### config.mk
export PLATFORM = asap7
export DESIGN_NAME = matrix_column_scanner
export DESIGN_NICKNAME = d
export VERILOG_FILES = /design/src/rtl/matrix_column_scanner.sv
export SDC_FILE = /design/constraint.sdc
export NUM_CORES = 1
export LEC_CHECK = 0
export BUFFER_PORTS_ARGS = -buffer_cell BUFx4_ASAP7_75t_R
export CAP_MARGIN = 20
export CELL_PAD_IN_SITES_DETAIL_PLACEMENT = 2
export CELL_PAD_IN_SITES_GLOBAL_PLACEMENT = 2
export CORE_MARGIN = 0.5
export CORE_UTILIZATION = 30
export CORNER = TC
export CTS_BUF_LIST = BUFx8_ASAP7_75t_R
export DETAILED_ROUTE_END_ITERATION = 16
export GPL_TIMING_DRIVEN = 0
export PLACE_DENSITY_LB_ADDON = 0.12
export REMOVE_ABC_BUFFERS = 1
export SLEW_MARGIN = 15
export SYNTH_ARGS = -nofsm -noshare
export SYNTH_HDL_FRONTEND = slang
export SYNTH_SLANG_ARGS = --single-unit
### constraint.sdc
# times in ps, capacitances in fF
create_clock -name clock -period 440 [get_ports clock]
set_input_delay 44 -clock clock [delete_from_list [all_inputs] [get_ports clock]]
set_output_delay 44 -clock clock [all_outputs]
set_load 2 [all_outputs]
### src/rtl/matrix_column_scanner.sv
// ---------------------------------------------------------------------------
// matrix_column_scanner
//
// Purpose:
//   Time-multiplexing scan controller for a 5x7 LED status matrix. Once per
//   frame it takes a snapshot of the five column patterns and the display
//   state. It then drives one column at a time, in the order 4,3,2,1,0.
//   Each column slot is DWELL_CYCLES long and starts with BLANK_CYCLES of
//   all-off time to suppress ghosting. While the captured display state is
//   "error" (3'b010), the whole image blinks. Each half-period of the blink
//   is BLINK_FRAMES frames long.
//
// Ports:
//   clock          in   1  system clock, rising edge
//   reset_n        in   1  asynchronous active-low reset
//   enable         in   1  scan enable; low returns to idle and blanks
//   column_4..0    in   7  per-column LED pattern, 1 = lit
//   state          in   3  display state code, 3'b010 = error
//   column_enable  out  5  one-hot active-high column drive
//   row_n          out  7  active-low row drive
//   frame_done     out  1  pulse on the last cycle of every frame
//   scanning       out  1  high while the scan FSM is in SCAN
// ---------------------------------------------------------------------------
module matrix_column_scanner #(
  parameter int DWELL_CYCLES = 50000,
  parameter int BLANK_CYCLES = 500,
  parameter int BLINK_FRAMES = 100
) (
  input  logic       clock,
  input  logic       reset_n,
  input  logic       enable,
  input  logic [6:0] column_4,
  input  logic [6:0] column_3,
  input  logic [6:0] column_2,
  input  logic [6:0] column_1,
  input  logic [6:0] column_0,
  input  logic [2:0] state,
  output logic [4:0] column_enable,
  output logic [6:0] row_n,
  output logic       frame_done,
  output logic       scanning
);

  localparam int TICK_W  = (DWELL_CYCLES > 1) ? $clog2(DWELL_CYCLES) : 1;
  localparam int BLINK_W = (BLINK_FRAMES > 1) ? $clog2(BLINK_FRAMES) : 1;

  localparam logic [TICK_W-1:0]  TICK_MAX   = TICK_W'(DWELL_CYCLES - 1);
  localparam logic [TICK_W-1:0]  TICK_BLANK = TICK_W'(BLANK_CYCLES);
  localparam logic [BLINK_W-1:0] BLINK_MAX  = BLINK_W'(BLINK_FRAMES - 1);

  localparam logic [2:0] STATE_ERROR = 3'b010;
  localparam logic [2:0] COL_FIRST   = 3'd4;
  localparam logic [2:0] COL_LAST    = 3'd0;

  localparam logic [1:0] S_IDLE = 2'd0;
  localparam logic [1:0] S_LOAD = 2'd1;
  localparam logic [1:0] S_SCAN = 2'd2;

  // Control state
  logic [1:0]         r_state;
  logic [TICK_W-1:0]  r_tick;
  logic [2:0]         r_column;

  // Frame snapshot
  logic [6:0]         r_snap4;
  logic [6:0]         r_snap3;
  logic [6:0]         r_snap2;
  logic [6:0]         r_snap1;
  logic [6:0]         r_snap0;
  logic [2:0]         r_snapState;

  // Blink tracking
  logic [BLINK_W-1:0] r_blinkCnt;
  logic               r_phaseOn;

  // Registered outputs
  logic [4:0]         r_columnEnable;
  logic [6:0]         r_rowN;
  logic               r_frameDone;
  logic               r_scanning;

  // Next-state values
  logic [1:0]         w_nextState;
  logic [TICK_W-1:0]  w_nextTick;
  logic [2:0]         w_nextColumn;
  logic               w_capture;
  logic               w_frameEnd;

  logic [6:0]         w_nextSnap4;
  logic [6:0]         w_nextSnap3;
  logic [6:0]         w_nextSnap2;
  logic [6:0]         w_nextSnap1;
  logic [6:0]         w_nextSnap0;
  logic [2:0]         w_nextSnapState;

  logic [BLINK_W-1:0] w_nextBlinkCnt;
  logic               w_nextPhaseOn;

  logic [6:0]         w_nextPattern;
  logic [4:0]         w_nextOneHot;
  logic               w_nextVisible;
  logic [4:0]         w_nextColumnEnable;
  logic [6:0]         w_nextRowN;
  logic               w_nextFrameDone;
  logic               w_nextScanning;

  // Scan sequencing. Dropping enable is honoured on any cycle, even in the
  // middle of a slot. The frame-end edge recaptures the inputs directly, with
  // no pass through LOAD, so that every frame is exactly 5*DWELL_CYCLES long.
  always_comb begin
    w_nextState  = r_state;
    w_nextTick   = r_tick;
    w_nextColumn = r_column;
    w_capture    = 1'b0;
    w_frameEnd   = 1'b0;
    case (r_state)
      S_IDLE: begin
        w_nextTick   = '0;
        w_nextColumn = COL_FIRST;
        if (enable) begin
          w_nextState = S_LOAD;
        end
      end
      S_LOAD: begin
        w_nextState  = S_SCAN;
        w_nextTick   = '0;
        w_nextColumn = COL_FIRST;
        w_capture    = 1'b1;
      end
      S_SCAN: begin
        if (!enable) begin
          w_nextState  = S_IDLE;
          w_nextTick   = '0;
          w_nextColumn = COL_FIRST;
        end else if (r_tick == TICK_MAX) begin
          w_nextTick = '0;
          if (r_column == COL_LAST) begin
            w_nextColumn = COL_FIRST;
            w_frameEnd   = 1'b1;
            w_capture    = 1'b1;
          end else begin
            w_nextColumn = r_column - 3'd1;
          end
        end else begin
          w_nextTick = r_tick + TICK_W'(1);
        end
      end
      default: begin
        w_nextState  = S_IDLE;
        w_nextTick   = '0;
        w_nextColumn = COL_FIRST;
      end
    endcase
  end

  always_comb begin
    w_nextSnap4     = w_capture ? column_4 : r_snap4;
    w_nextSnap3     = w_capture ? column_3 : r_snap3;
    w_nextSnap2     = w_capture ? column_2 : r_snap2;
    w_nextSnap1     = w_capture ? column_1 : r_snap1;
    w_nextSnap0     = w_capture ? column_0 : r_snap0;
    w_nextSnapState = w_capture ? state    : r_snapState;
  end

  // Blink phase for the frame that starts after the current edge. A fresh
  // LOAD, a new frame that is not in error, or the first frame of an error
  // run always starts "on" with a cleared count. Only a frame that is
  // continuing an error run advances the count and may toggle the phase.
  always_comb begin
    w_nextBlinkCnt = r_blinkCnt;
    w_nextPhaseOn  = r_phaseOn;
    if (r_state == S_LOAD) begin
      w_nextBlinkCnt = '0;
      w_nextPhaseOn  = 1'b1;
    end else if (w_frameEnd) begin
      if ((state != STATE_ERROR) || (r_snapState != STATE_ERROR)) begin
        w_nextBlinkCnt = '0;
        w_nextPhaseOn  = 1'b1;
      end else if (r_blinkCnt == BLINK_MAX) begin
        w_nextBlinkCnt = '0;
        w_nextPhaseOn  = ~r_phaseOn;
      end else begin
        w_nextBlinkCnt = r_blinkCnt + BLINK_W'(1);
      end
    end else if (r_snapState != STATE_ERROR) begin
      w_nextBlinkCnt = '0;
      w_nextPhaseOn  = 1'b1;
    end
  end

  // The outputs are decoded from next-state values and then registered.
  // Every output pin therefore comes straight from a flop, and the outputs
  // still line up with the FSM cycle they describe.
  always_comb begin
    w_nextPattern = w_nextSnap4;
    w_nextOneHot  = 5'b00000;
    case (w_nextColumn)
      3'd4: begin
        w_nextPattern = w_nextSnap4;
        w_nextOneHot  = 5'b10000;
      end
      3'd3: begin
        w_nextPattern = w_nextSnap3;
        w_nextOneHot  = 5'b01000;
      end
      3'd2: begin
        w_nextPattern = w_nextSnap2;
        w_nextOneHot  = 5'b00100;
      end
      3'd1: begin
        w_nextPattern = w_nextSnap1;
        w_nextOneHot  = 5'b00010;
      end
      3'd0: begin
        w_nextPattern = w_nextSnap0;
        w_nextOneHot  = 5'b00001;
      end
      default: begin
        w_nextPattern = 7'h00;
        w_nextOneHot  = 5'b00000;
      end
    endcase
  end

  always_comb begin
    w_nextVisible      = (w_nextState == S_SCAN) && (w_nextTick >= TICK_BLANK) && w_nextPhaseOn;
    w_nextColumnEnable = w_nextVisible ? w_nextOneHot : 5'b00000;
    w_nextRowN         = w_nextVisible ? ~w_nextPattern : 7'h7F;
    w_nextFrameDone    = (w_nextState == S_SCAN) && (w_nextColumn == COL_LAST) && (w_nextTick == TICK_MAX);
    w_nextScanning     = (w_nextState == S_SCAN);
  end

  always_ff @(posedge clock or negedge reset_n) begin
    if (!reset_n) begin
      r_state        <= S_IDLE;
      r_tick         <= '0;
      r_column       <= COL_FIRST;
      r_snap4        <= 7'h00;
      r_snap3        <= 7'h00;
      r_snap2        <= 7'h00;
      r_snap1        <= 7'h00;
      r_snap0        <= 7'h00;
      r_snapState    <= 3'b000;
      r_blinkCnt     <= '0;
      r_phaseOn      <= 1'b1;
      r_columnEnable <= 5'b00000;
      r_rowN         <= 7'h7F;
      r_frameDone    <= 1'b0;
      r_scanning     <= 1'b0;
    end else begin
      r_state        <= w_nextState;
      r_tick         <= w_nextTick;
      r_column       <= w_nextColumn;
      r_snap4        <= w_nextSnap4;
      r_snap3        <= w_nextSnap3;
      r_snap2        <= w_nextSnap2;
      r_snap1        <= w_nextSnap1;
      r_snap0        <= w_nextSnap0;
      r_snapState    <= w_nextSnapState;
      r_blinkCnt     <= w_nextBlinkCnt;
      r_phaseOn      <= w_nextPhaseOn;
      r_columnEnable <= w_nextColumnEnable;
      r_rowN         <= w_nextRowN;
      r_frameDone    <= w_nextFrameDone;
      r_scanning     <= w_nextScanning;
    end
  end

  assign column_enable = r_columnEnable;
  assign row_n         = r_rowN;
  assign frame_done    = r_frameDone;
  assign scanning      = r_scanning;

endmodule

==> flow_summary.ini, run 1 <==
[status]
status = finished with violations
violations = negative hold slack, max-slew violations

[routing]
m3WireLength_um = 730
ant_nets = 0
highest_layer = M5
drc = 0
vias = 4518
viasPerCell = 6.61
dr_wl_m4_um = 60
drt-pass1-iter-count = 3
wl_m2_um = 659
wl_per_cell_um = 2.17
wl_um = 1490
drtIter0Drc = 95

[timing]
worst_pin_slew_ps = 342
whs_ps = -1.14
setup_viol = 0
period_needed_ps = 424
drv_slew = 22
max_freq_mhz = 2360
rsz0062_at_grt = no
fin_worst_skew_ps = 3.33
slew_headroom = -0.0689
hold_violations = 3
fin_setup_tns_ps = 0
finalCritPeriodShare = 0.964

[power_and_ir_drop]
power.leakage_nw = 57.4
finalPower_w = 0.000694
p_per_area_nw_per_um2 = 8760
worst_ir_drop_vdd_v = 0.00197

[floorplanning]
die-area_um2 = 252
rows = 54
io_pins = 55
die_w_um = 15.9
floorplan.initialDensity = 0.308
core_um2 = 216
die_y_um = 15.9

[clock_tree]
cts_hold_buf = 0
clk_latency_ps = 55
cts-root-buf = BUFx8
cts_sinks = 80
htreeDepth = 3
path_clk_slew_ps = 18
cts_max_path_buffers = 2
cts_tree = built
numCtsBuffers = 9

[synth]
yosysWarnings = 1
ys_ff_latch = 80
yosysTopAreaCellShare = 0.456
ys_types = 37
async_reset_ff_frac = 1.00
synth_area_per_cell_um2 = 0.149
ys_seq_area_frac = 0.456
ys.flop_type = DFFASRHQNx1
yosys-top-cells-area = DFFASRHQNx1, NOR2x1, AND3x1, OAI21x1, OA21x2
syn-instance-count = 447
netlist_area_um2 = 66.5
yosysTopAreaCell = DFFASRHQNx1

[global_route]
grt_pass1_vias = 4607
grt_max_degree = 81
grt-ovfl-total = 0
grt_pass1_wl_um = 2340
track_usage = 0.0748

[critical_path]
worstSetupEndpointType = register
worstSetupPathType = register to register
crit_required_ps = 476
arrival_ps = 460
path_cells = OR4x1, OR5x2, OR3x4, AND2x6, NOR2x1, OA33x2, AO31x2
crit_slowest_cell = DFFASRHQNx1
cpPeakStageDelay_ps = 78
cp_top_family = simple AND/OR/NAND/NOR gates
start_kind = register
cp_num_buf_inv = 0
critPathMaxFanout = 19

[hold_path]
hold_path.class = primary input to async pin

[job]
cap_violations = 0

[place]
place_congestion = 0.546
io_buffers = 54
hpwl_um = 992

[finish]
layout.nets = 611
antenna_cells = 0
syn2layout_area_growth_pct = 19.3
drive_gt1_frac = 0.301
==> layout make-up <==
type | count | area (µm²)
fillers | 1248 | 136
flip-flops and latches | 80 | 30.3
multi-input cells | 289 | 31.5
clock buffers | 10 | 1.75
tie cells | 80 | 3.50
clock inverters | 6 | 0.714
repair buffers | 60 | 6.15
inverters | 50 | 2.19
well taps | 108 | 3.15
==> kinds of logic (layout without fill, tap and decap cells) <==
family	count (synthesis)	count (layout)	share of synthesized area
AOI/OAI and AO/OA	99	99	0.191
DFF	80	80	0.456
xor gates and xnor gates	5	5	0.0121
buffers and inverters	78	126	0.0724
other	1	80	0.000658
and+or+nand+nor	184	185	0.268
==> path summary, 6_finish.rpt <==
kind                                            from                         to  slack [ps]  depth (start not counted)
max                              r_tick[1]$_DFF_PN0_         row_n[0]$_DFF_PN1_          16                          7
min                                          reset_n  r_blinkCnt[5]$_DFFE_PN0P_          -1                          1
max reg2reg                      r_tick[1]$_DFF_PN0_         row_n[0]$_DFF_PN1_          16                          7
min reg2reg                r_blinkCnt[5]$_DFFE_PN0P_  r_blinkCnt[5]$_DFFE_PN0P_          62                          1
max in group asynchronous                    reset_n         row_n[0]$_DFF_PN1_         255                          1
min in group clock                            enable       r_state[0]$_DFF_PN0_          13                          2
==> power by group <==
group | switching (W) | internal, W | leakage [nW] | total [W]
combinational | 0.000141 | 0.000108 | 40.9 | 0.000249
sequential | 0.0000211 | 0.000254 | 13.5 | 0.000275
clock | 0.0000869 | 0.0000836 | 2.96 | 0.000171
total | 0.000249 | 0.000446 | 57.4 | 0.000694
==> sequential cells by signal, indices dropped and copies added, names as in the netlist <==
name and cells:
r_snap2 7, r_blinkCnt 7, r_state 1, r_snap1 7
r_snap0 7, r_phaseOn 1, r_snapState 3, scanning 1
column_enable 5, r_column 3, r_tick 16, frame_done 1
r_snap4 7, r_snap3 7, row_n 7
==> stage by stage <==
step | setup WS (ps) | utilization | cell area, µm² | instances
floorplan | -16.3 | - | 67.3 | 498
global placement | -83.5 | 0.352 | 76.0 | 660
detailed placement | -86.7 | 0.352 | 76.0 | 660
CTS | 16.4 | 0.368 | 79.3 | 683
global route | 4.91 | 0.368 | 79.3 | 683
finish | 15.8 | 0.368 | 79.3 | 683
==> timing repair <==
action,4_1_cts,5_1_grt
setup buffers,6,0
gates resized for setup,6,0
endpoints found under the setup margin,38,0
==> layer usage <==
layer / up-vias / track usage
M7: - / 0
M6: 0 / 0
M5: 0 / 0.0205
M4: 40 / 0.0135
M3: 152 / 0.155
M2: 2627 / 0.175
M1: 1699 / -
==> cell usage in the layout (no fill, tap or decap), types with 3 or more instances in the layout <==
cell type    count
AND4x1           7
AND3x1          31
OAI21x1         22
AND2x2          18
BUFx8           10
AO21x1          19
OR2x2           15
NOR2x2           8
OR3x1           17
OA21x2          24
BUFx4           54
DFFASRHQNx1     80
BUFx3            4
AOI22x1          7
NAND2x1         15
INVx1           50
OA33x2           7
NOR2x1          42
OR5x1            7
AO31x2          10
NOR3x1           7
XNOR2x2          3
OR4x1            9
TIEHIx1         80
==> cell usage after synthesis (all sizes together), types with 3 or more instances <==
cell type	n
AND2	19
AND3	31
AND4	7
AO21	20
AO31	10
AOI22	7
BUF	28
DFFASRHQN	80
INV	50
NAND2	16
NOR2	50
NOR3	7
OA21	24
OA33	7
OAI21	22
OR2	15
OR3	18
OR4	9
OR5	9
XNOR2	3
Note: power is estimated with default switching activity, not from simulation.
==> run 2, diff against run 1 <==
--- a/config.mk
+++ b/config.mk
@@ -15,7 +15,7 @@
 export CTS_BUF_LIST = BUFx8_ASAP7_75t_R
 export DETAILED_ROUTE_END_ITERATION = 16
 export GPL_TIMING_DRIVEN = 0
-export PLACE_DENSITY_LB_ADDON = 0.12
+export PLACE_DENSITY_LB_ADDON = 0.3
 export REMOVE_ABC_BUFFERS = 1
 export SLEW_MARGIN = 15
 export SYNTH_ARGS = -nofsm -noshare
==> flow_summary.ini, run 2 (synthesis results as in run 1) <==
[routing]
dr_wl_m4_um = 74
wl_per_cell_um = 2.19
wl_um = 1510
m3WireLength_um = 771
wl_m2_um = 629
drtIter0Drc = 117
ant_nets = 0
vias = 4558
viasPerCell = 6.61
drc = 0
drt-pass1-iter-count = 3

[global_route]
grt_pass1_vias = 4715
grt_pass1_wl_um = 2400
grt-ovfl-total = 0
grt_max_degree = 81
track_usage = 0.0762

[clock_tree]
cts_hold_buf = 0
cts_tree = built
cts-root-buf = BUFx8
numCtsBuffers = 9
cts_max_path_buffers = 2
htreeDepth = 3
path_clk_slew_ps = 18
clk_latency_ps = 55
cts_sinks = 80

[finish]
postLayoutCoreUtil = 0.371
mostFrequentLayoutCells = DFFASRHQNx1, TIEHIx1, BUFx4, INVx1, NOR2x1
syn2layout_area_growth_pct = 20.4
layout.nets = 618
top_register = r_tick
largest_reg_flops = 16
drive_gt1_frac = 0.309
antenna_cells = 0

[timing]
finalCritPeriodShare = 0.965
slew_headroom = 0.342
max_freq_mhz = 2360
rsz0062_at_grt = no
whs_ps = 12.1
period_needed_ps = 424
drv_slew = 0
worst_slack_ps = 15.6
hold_violations = 0
worst_pin_slew_ps = 211
fin_setup_tns_ps = 0
fin_worst_skew_ps = 3.28
setup_viol = 0

[place]
io_buffers = 54
place_ws_ps = -85.4
place_congestion = 0.536
hpwl_um = 1030

[floorplanning]
die_y_um = 15.9
rows = 54
die_w_um = 15.9
io_pins = 55
die-area_um2 = 252
core_um2 = 216
floorplan.initialDensity = 0.308

[critical_path]
cpPeakStageDelay_ps = 83
cp_top_family = simple AND/OR/NAND/NOR gates
critPathMaxFanout = 14
worstSetupEndpointType = register
crit_required_ps = 477
arrival_ps = 461
crit_slowest_cell = OR5x2
path_cells = OR4x1, OR5x2, OR3x4, AND2x4, NOR2x2, OA33x2, AO31x2
start_kind = register
worstSetupPathType = register to register
cp_num_buf_inv = 0

[power_and_ir_drop]
worst_ir_drop_vdd_v = 0.00233
p_per_area_nw_per_um2 = 8820
finalPower_w = 0.000706
power.leakage_nw = 58.7

[job]
cap_violations = 0

[hold_path]
hold_path.class = primary input to register

[status]
status = complete, no violations
==> run 2: power breakdown <==
group	total, W	internal (W)	switching, W
combinational	0.000261	0.000116	0.000146
clock	0.000169	0.0000785	0.0000905
sequential	0.000275	0.000253	0.0000219
total	0.000706	0.000448	0.000258
==> run 2: layer usage <==
layer  GRT usage  vias to the layer above  part of all wire
M6             0                        0                 0
M3         0.158                      147              0.51
M5        0.0228                        0             0.024
M4        0.0144                       36             0.049
M2         0.176                     2661              0.42
M1             -                     1714                 -
M7             0                        -                 0
==> run 2: area by class of cell <==
| type | count | area, µm² |
|---|---|---|
| Clock inverter | 7 | 0.875 |
| Clock buffer | 9 | 1.57 |
| Tap cell | 108 | 3.15 |
| Timing Repair Buffer | 66 | 6.74 |
| Fill cell | 1249 | 136 |
| Tie cell | 80 | 3.50 |
| Inverter | 50 | 2.19 |
| Multi-Input combinational cell | 290 | 31.7 |
| Sequential cell | 80 | 30.3 |
==> run 2: through the flow <==
| step | std cells | cell area, µm² |
|---|---|---|
| after floorplan | 498 | 67.3 |
| after global placement | 660 | 76.0 |
| after detailed placement | 660 | 76.0 |
| after CTS | 681 | 79.0 |
| after global routing | 690 | 80.0 |
| final | 690 | 80.0 |
==> run 2: worst paths after layout <==
check / start / end / slack [ps] / cells past startpoint
max reg2reg: r_tick[1]$_DFF_PN0_ / row_n[0]$_DFF_PN1_ / 16 / 7
max in group asynchronous: reset_n / r_column[2]$_DFF_PN1_ / 317 / 1
min: enable / r_state[0]$_DFF_PN0_ / 12 / 2
min in group asynchronous: reset_n / r_snap3[2]$_DFF_PN0_ / 25 / 1
max: r_tick[1]$_DFF_PN0_ / row_n[0]$_DFF_PN1_ / 16 / 7
min reg2reg: r_blinkCnt[5]$_DFFE_PN0P_ / r_blinkCnt[5]$_DFFE_PN0P_ / 62 / 1
==> run 2: repair_timing <==
action | in CTS | in global routing
gates cloned | 2 | 0
setup buffers | 3 | 6
pin swaps | 2 | 1
resized for setup | 5 | 1
setup endpoints to repair | 36 | 7
==> run 3, diff against run 2 <==
--- a/config.mk
+++ b/config.mk
@@ -9,12 +9,12 @@
 export CAP_MARGIN = 20
 export CELL_PAD_IN_SITES_DETAIL_PLACEMENT = 2
 export CELL_PAD_IN_SITES_GLOBAL_PLACEMENT = 2
-export CORE_MARGIN = 0.5
+export CORE_MARGIN = 2.5
 export CORE_UTILIZATION = 30
 export CORNER = TC
 export CTS_BUF_LIST = BUFx8_ASAP7_75t_R
 export DETAILED_ROUTE_END_ITERATION = 16
-export GPL_TIMING_DRIVEN = 0
+export GPL_ROUTABILITY_DRIVEN = 0
 export PLACE_DENSITY_LB_ADDON = 0.3
 export REMOVE_ABC_BUFFERS = 1
 export SLEW_MARGIN = 15
==> flow_summary.ini, run 3 (synthesis results as in run 1) <==
[floorplanning]
die_w_um = 19.9
die-area_um2 = 395
die_y_um = 19.9
floorplan.initialDensity = 0.308
io_pins = 55
rows = 54
core_um2 = 216

[finish]
syn2layout_area_growth_pct = 19.4
antenna_cells = 0
design_area_um2 = 79.4
largest_reg_flops = 16
top_register = r_tick
drive_gt1_frac = 0.300
mostFrequentLayoutCells = DFFASRHQNx1, TIEHIx1, BUFx4, INVx1, NOR2x1
fillers = 1224
layout.nets = 619
final_cells = 691

[place]
hpwl_um = 1180
placed_area_um2 = 77.3
placed_cells = 675
io_buffers = 54

[global_route]
track_usage = 0.0502
grt_max_degree = 81
grt_pass1_vias = 4606
grt_pass1_wl_um = 2510
grt-ovfl-total = 0

[timing]
drv_slew = 0
max_freq_mhz = 2430
setup_viol = 0
worst_pin_slew_ps = 213
fin_worst_skew_ps = 3.98
whs_ps = 11.6
period_needed_ps = 411
slew_headroom = 0.335
rsz0062_at_grt = no
finalCritPeriodShare = 0.934
hold_violations = 0

[power_and_ir_drop]
p_per_area_nw_per_um2 = 8620
worst_ir_drop_vdd_v = 0.00190
finalPower_w = 0.000684
power.leakage_nw = 58.1

[status]
status = complete, no violations

[critical_path]
crit_required_ps = 477
cpPeakStageDelay_ps = 75
worstSetupPathType = register to register
reg2reg_slack_ps = 29
worstSetupEndpointType = register
path_cells = BUFx3, OR5x1, OR3x1, OR3x1, OA21x2, OAI21x1, AO31x2, AO31x2
crit_slowest_cell = OR5x1
arrival_ps = 448
critPathMaxFanout = 12
start_kind = register

[routing]
viasPerCell = 6.59
drc = 0
wl_per_cell_um = 2.33
vias = 4555
wl_um = 1610
drtIter0Drc = 101
ant_nets = 0
drt-pass1-iter-count = 4

[clock_tree]
cts_tree = built
cts_max_path_buffers = 2
cts-root-buf = BUFx8
clk_latency_ps = 56
cts_hold_buf = 0
htreeDepth = 3
cts_sinks = 80
cts_resized = 0
path_clk_slew_ps = 18
numCtsBuffers = 9
cts_setup_buffers = 0

[hold_path]
hold_path.class = primary input to register

[job]
cap_violations = 0
[run 3: metal layers]
layer / share of wire / track usage / vias to the layer above / routed length, µm
M1: - / - / 1713 / -
M2: 0.44 / 0.117 / 2662 / 710
M3: 0.47 / 0.0982 / 142 / 758
M4: 0.052 / 0.0153 / 38 / 84
M5: 0.033 / 0.0145 / 0 / 53
M6: 0 / 0 / 0 / 0
M7: 0 / 0 / - / 0
[run 3: worst max-delay path, delay by kind of cell, from the launching register on]
family                 cells  cell delay (ps)
buffers and inverters      1               27
AOI/OAI and AO/OA          4              131
DFF                        1               62
and+or+nand+nor            3              164
[run 3: through the flow]
step | worst slack, ps | TNS, ps | utilization
2_1_floorplan | -16.3 | -110 | -
4_1_cts | 30.1 | 0 | 0.368
5_1_grt | 16.9 | 0 | 0.368
6_report | 29.0 | 0 | 0.368
3_3_place_gp | 37.5 | 0 | 0.358
3_5_place_dp | 31.8 | 0 | 0.358
[run 3: area by class of cell]
type,instances,area (µm²),area share
multi-input cells,288,31.3,0.394
flip-flops and latches,80,30.3,0.382
clock inverters,7,0.481,0.00606
tie cells,80,3.50,0.0441
repair buffers,69,6.88,0.0867
inverters,50,2.19,0.0275
clock buffers,9,1.57,0.0198
well taps,108,3.15,0.0397
[run 3: power by group]
part / internal [W] / total [W] / leakage [nW] / switching (W)
Combinational: 0.000109 / 0.000251 / 41.9 / 0.000142
Sequential: 0.000254 / 0.000276 / 13.5 / 0.0000221
Clock: 0.0000750 / 0.000157 / 2.63 / 0.0000823
[run 3: final timing paths]
| kind | start | end | cells after the start |
|---|---|---|---|
| setup / recovery | r_tick[1]$_DFF_PN0_ | row_n[6]$_DFF_PN1_ | 8 |
| hold / removal | enable | r_state[0]$_DFF_PN0_ | 2 |
| setup reg to reg | r_tick[1]$_DFF_PN0_ | row_n[6]$_DFF_PN1_ | 8 |
| hold reg to reg | r_blinkCnt[5]$_DFFE_PN0P_ | r_blinkCnt[5]$_DFFE_PN0P_ | 1 |
| max in group asynchronous | reset_n | row_n[2]$_DFF_PN1_ | 1 |
| min in group asynchronous | reset_n | column_enable[0]$_DFF_PN0_ | 1 |
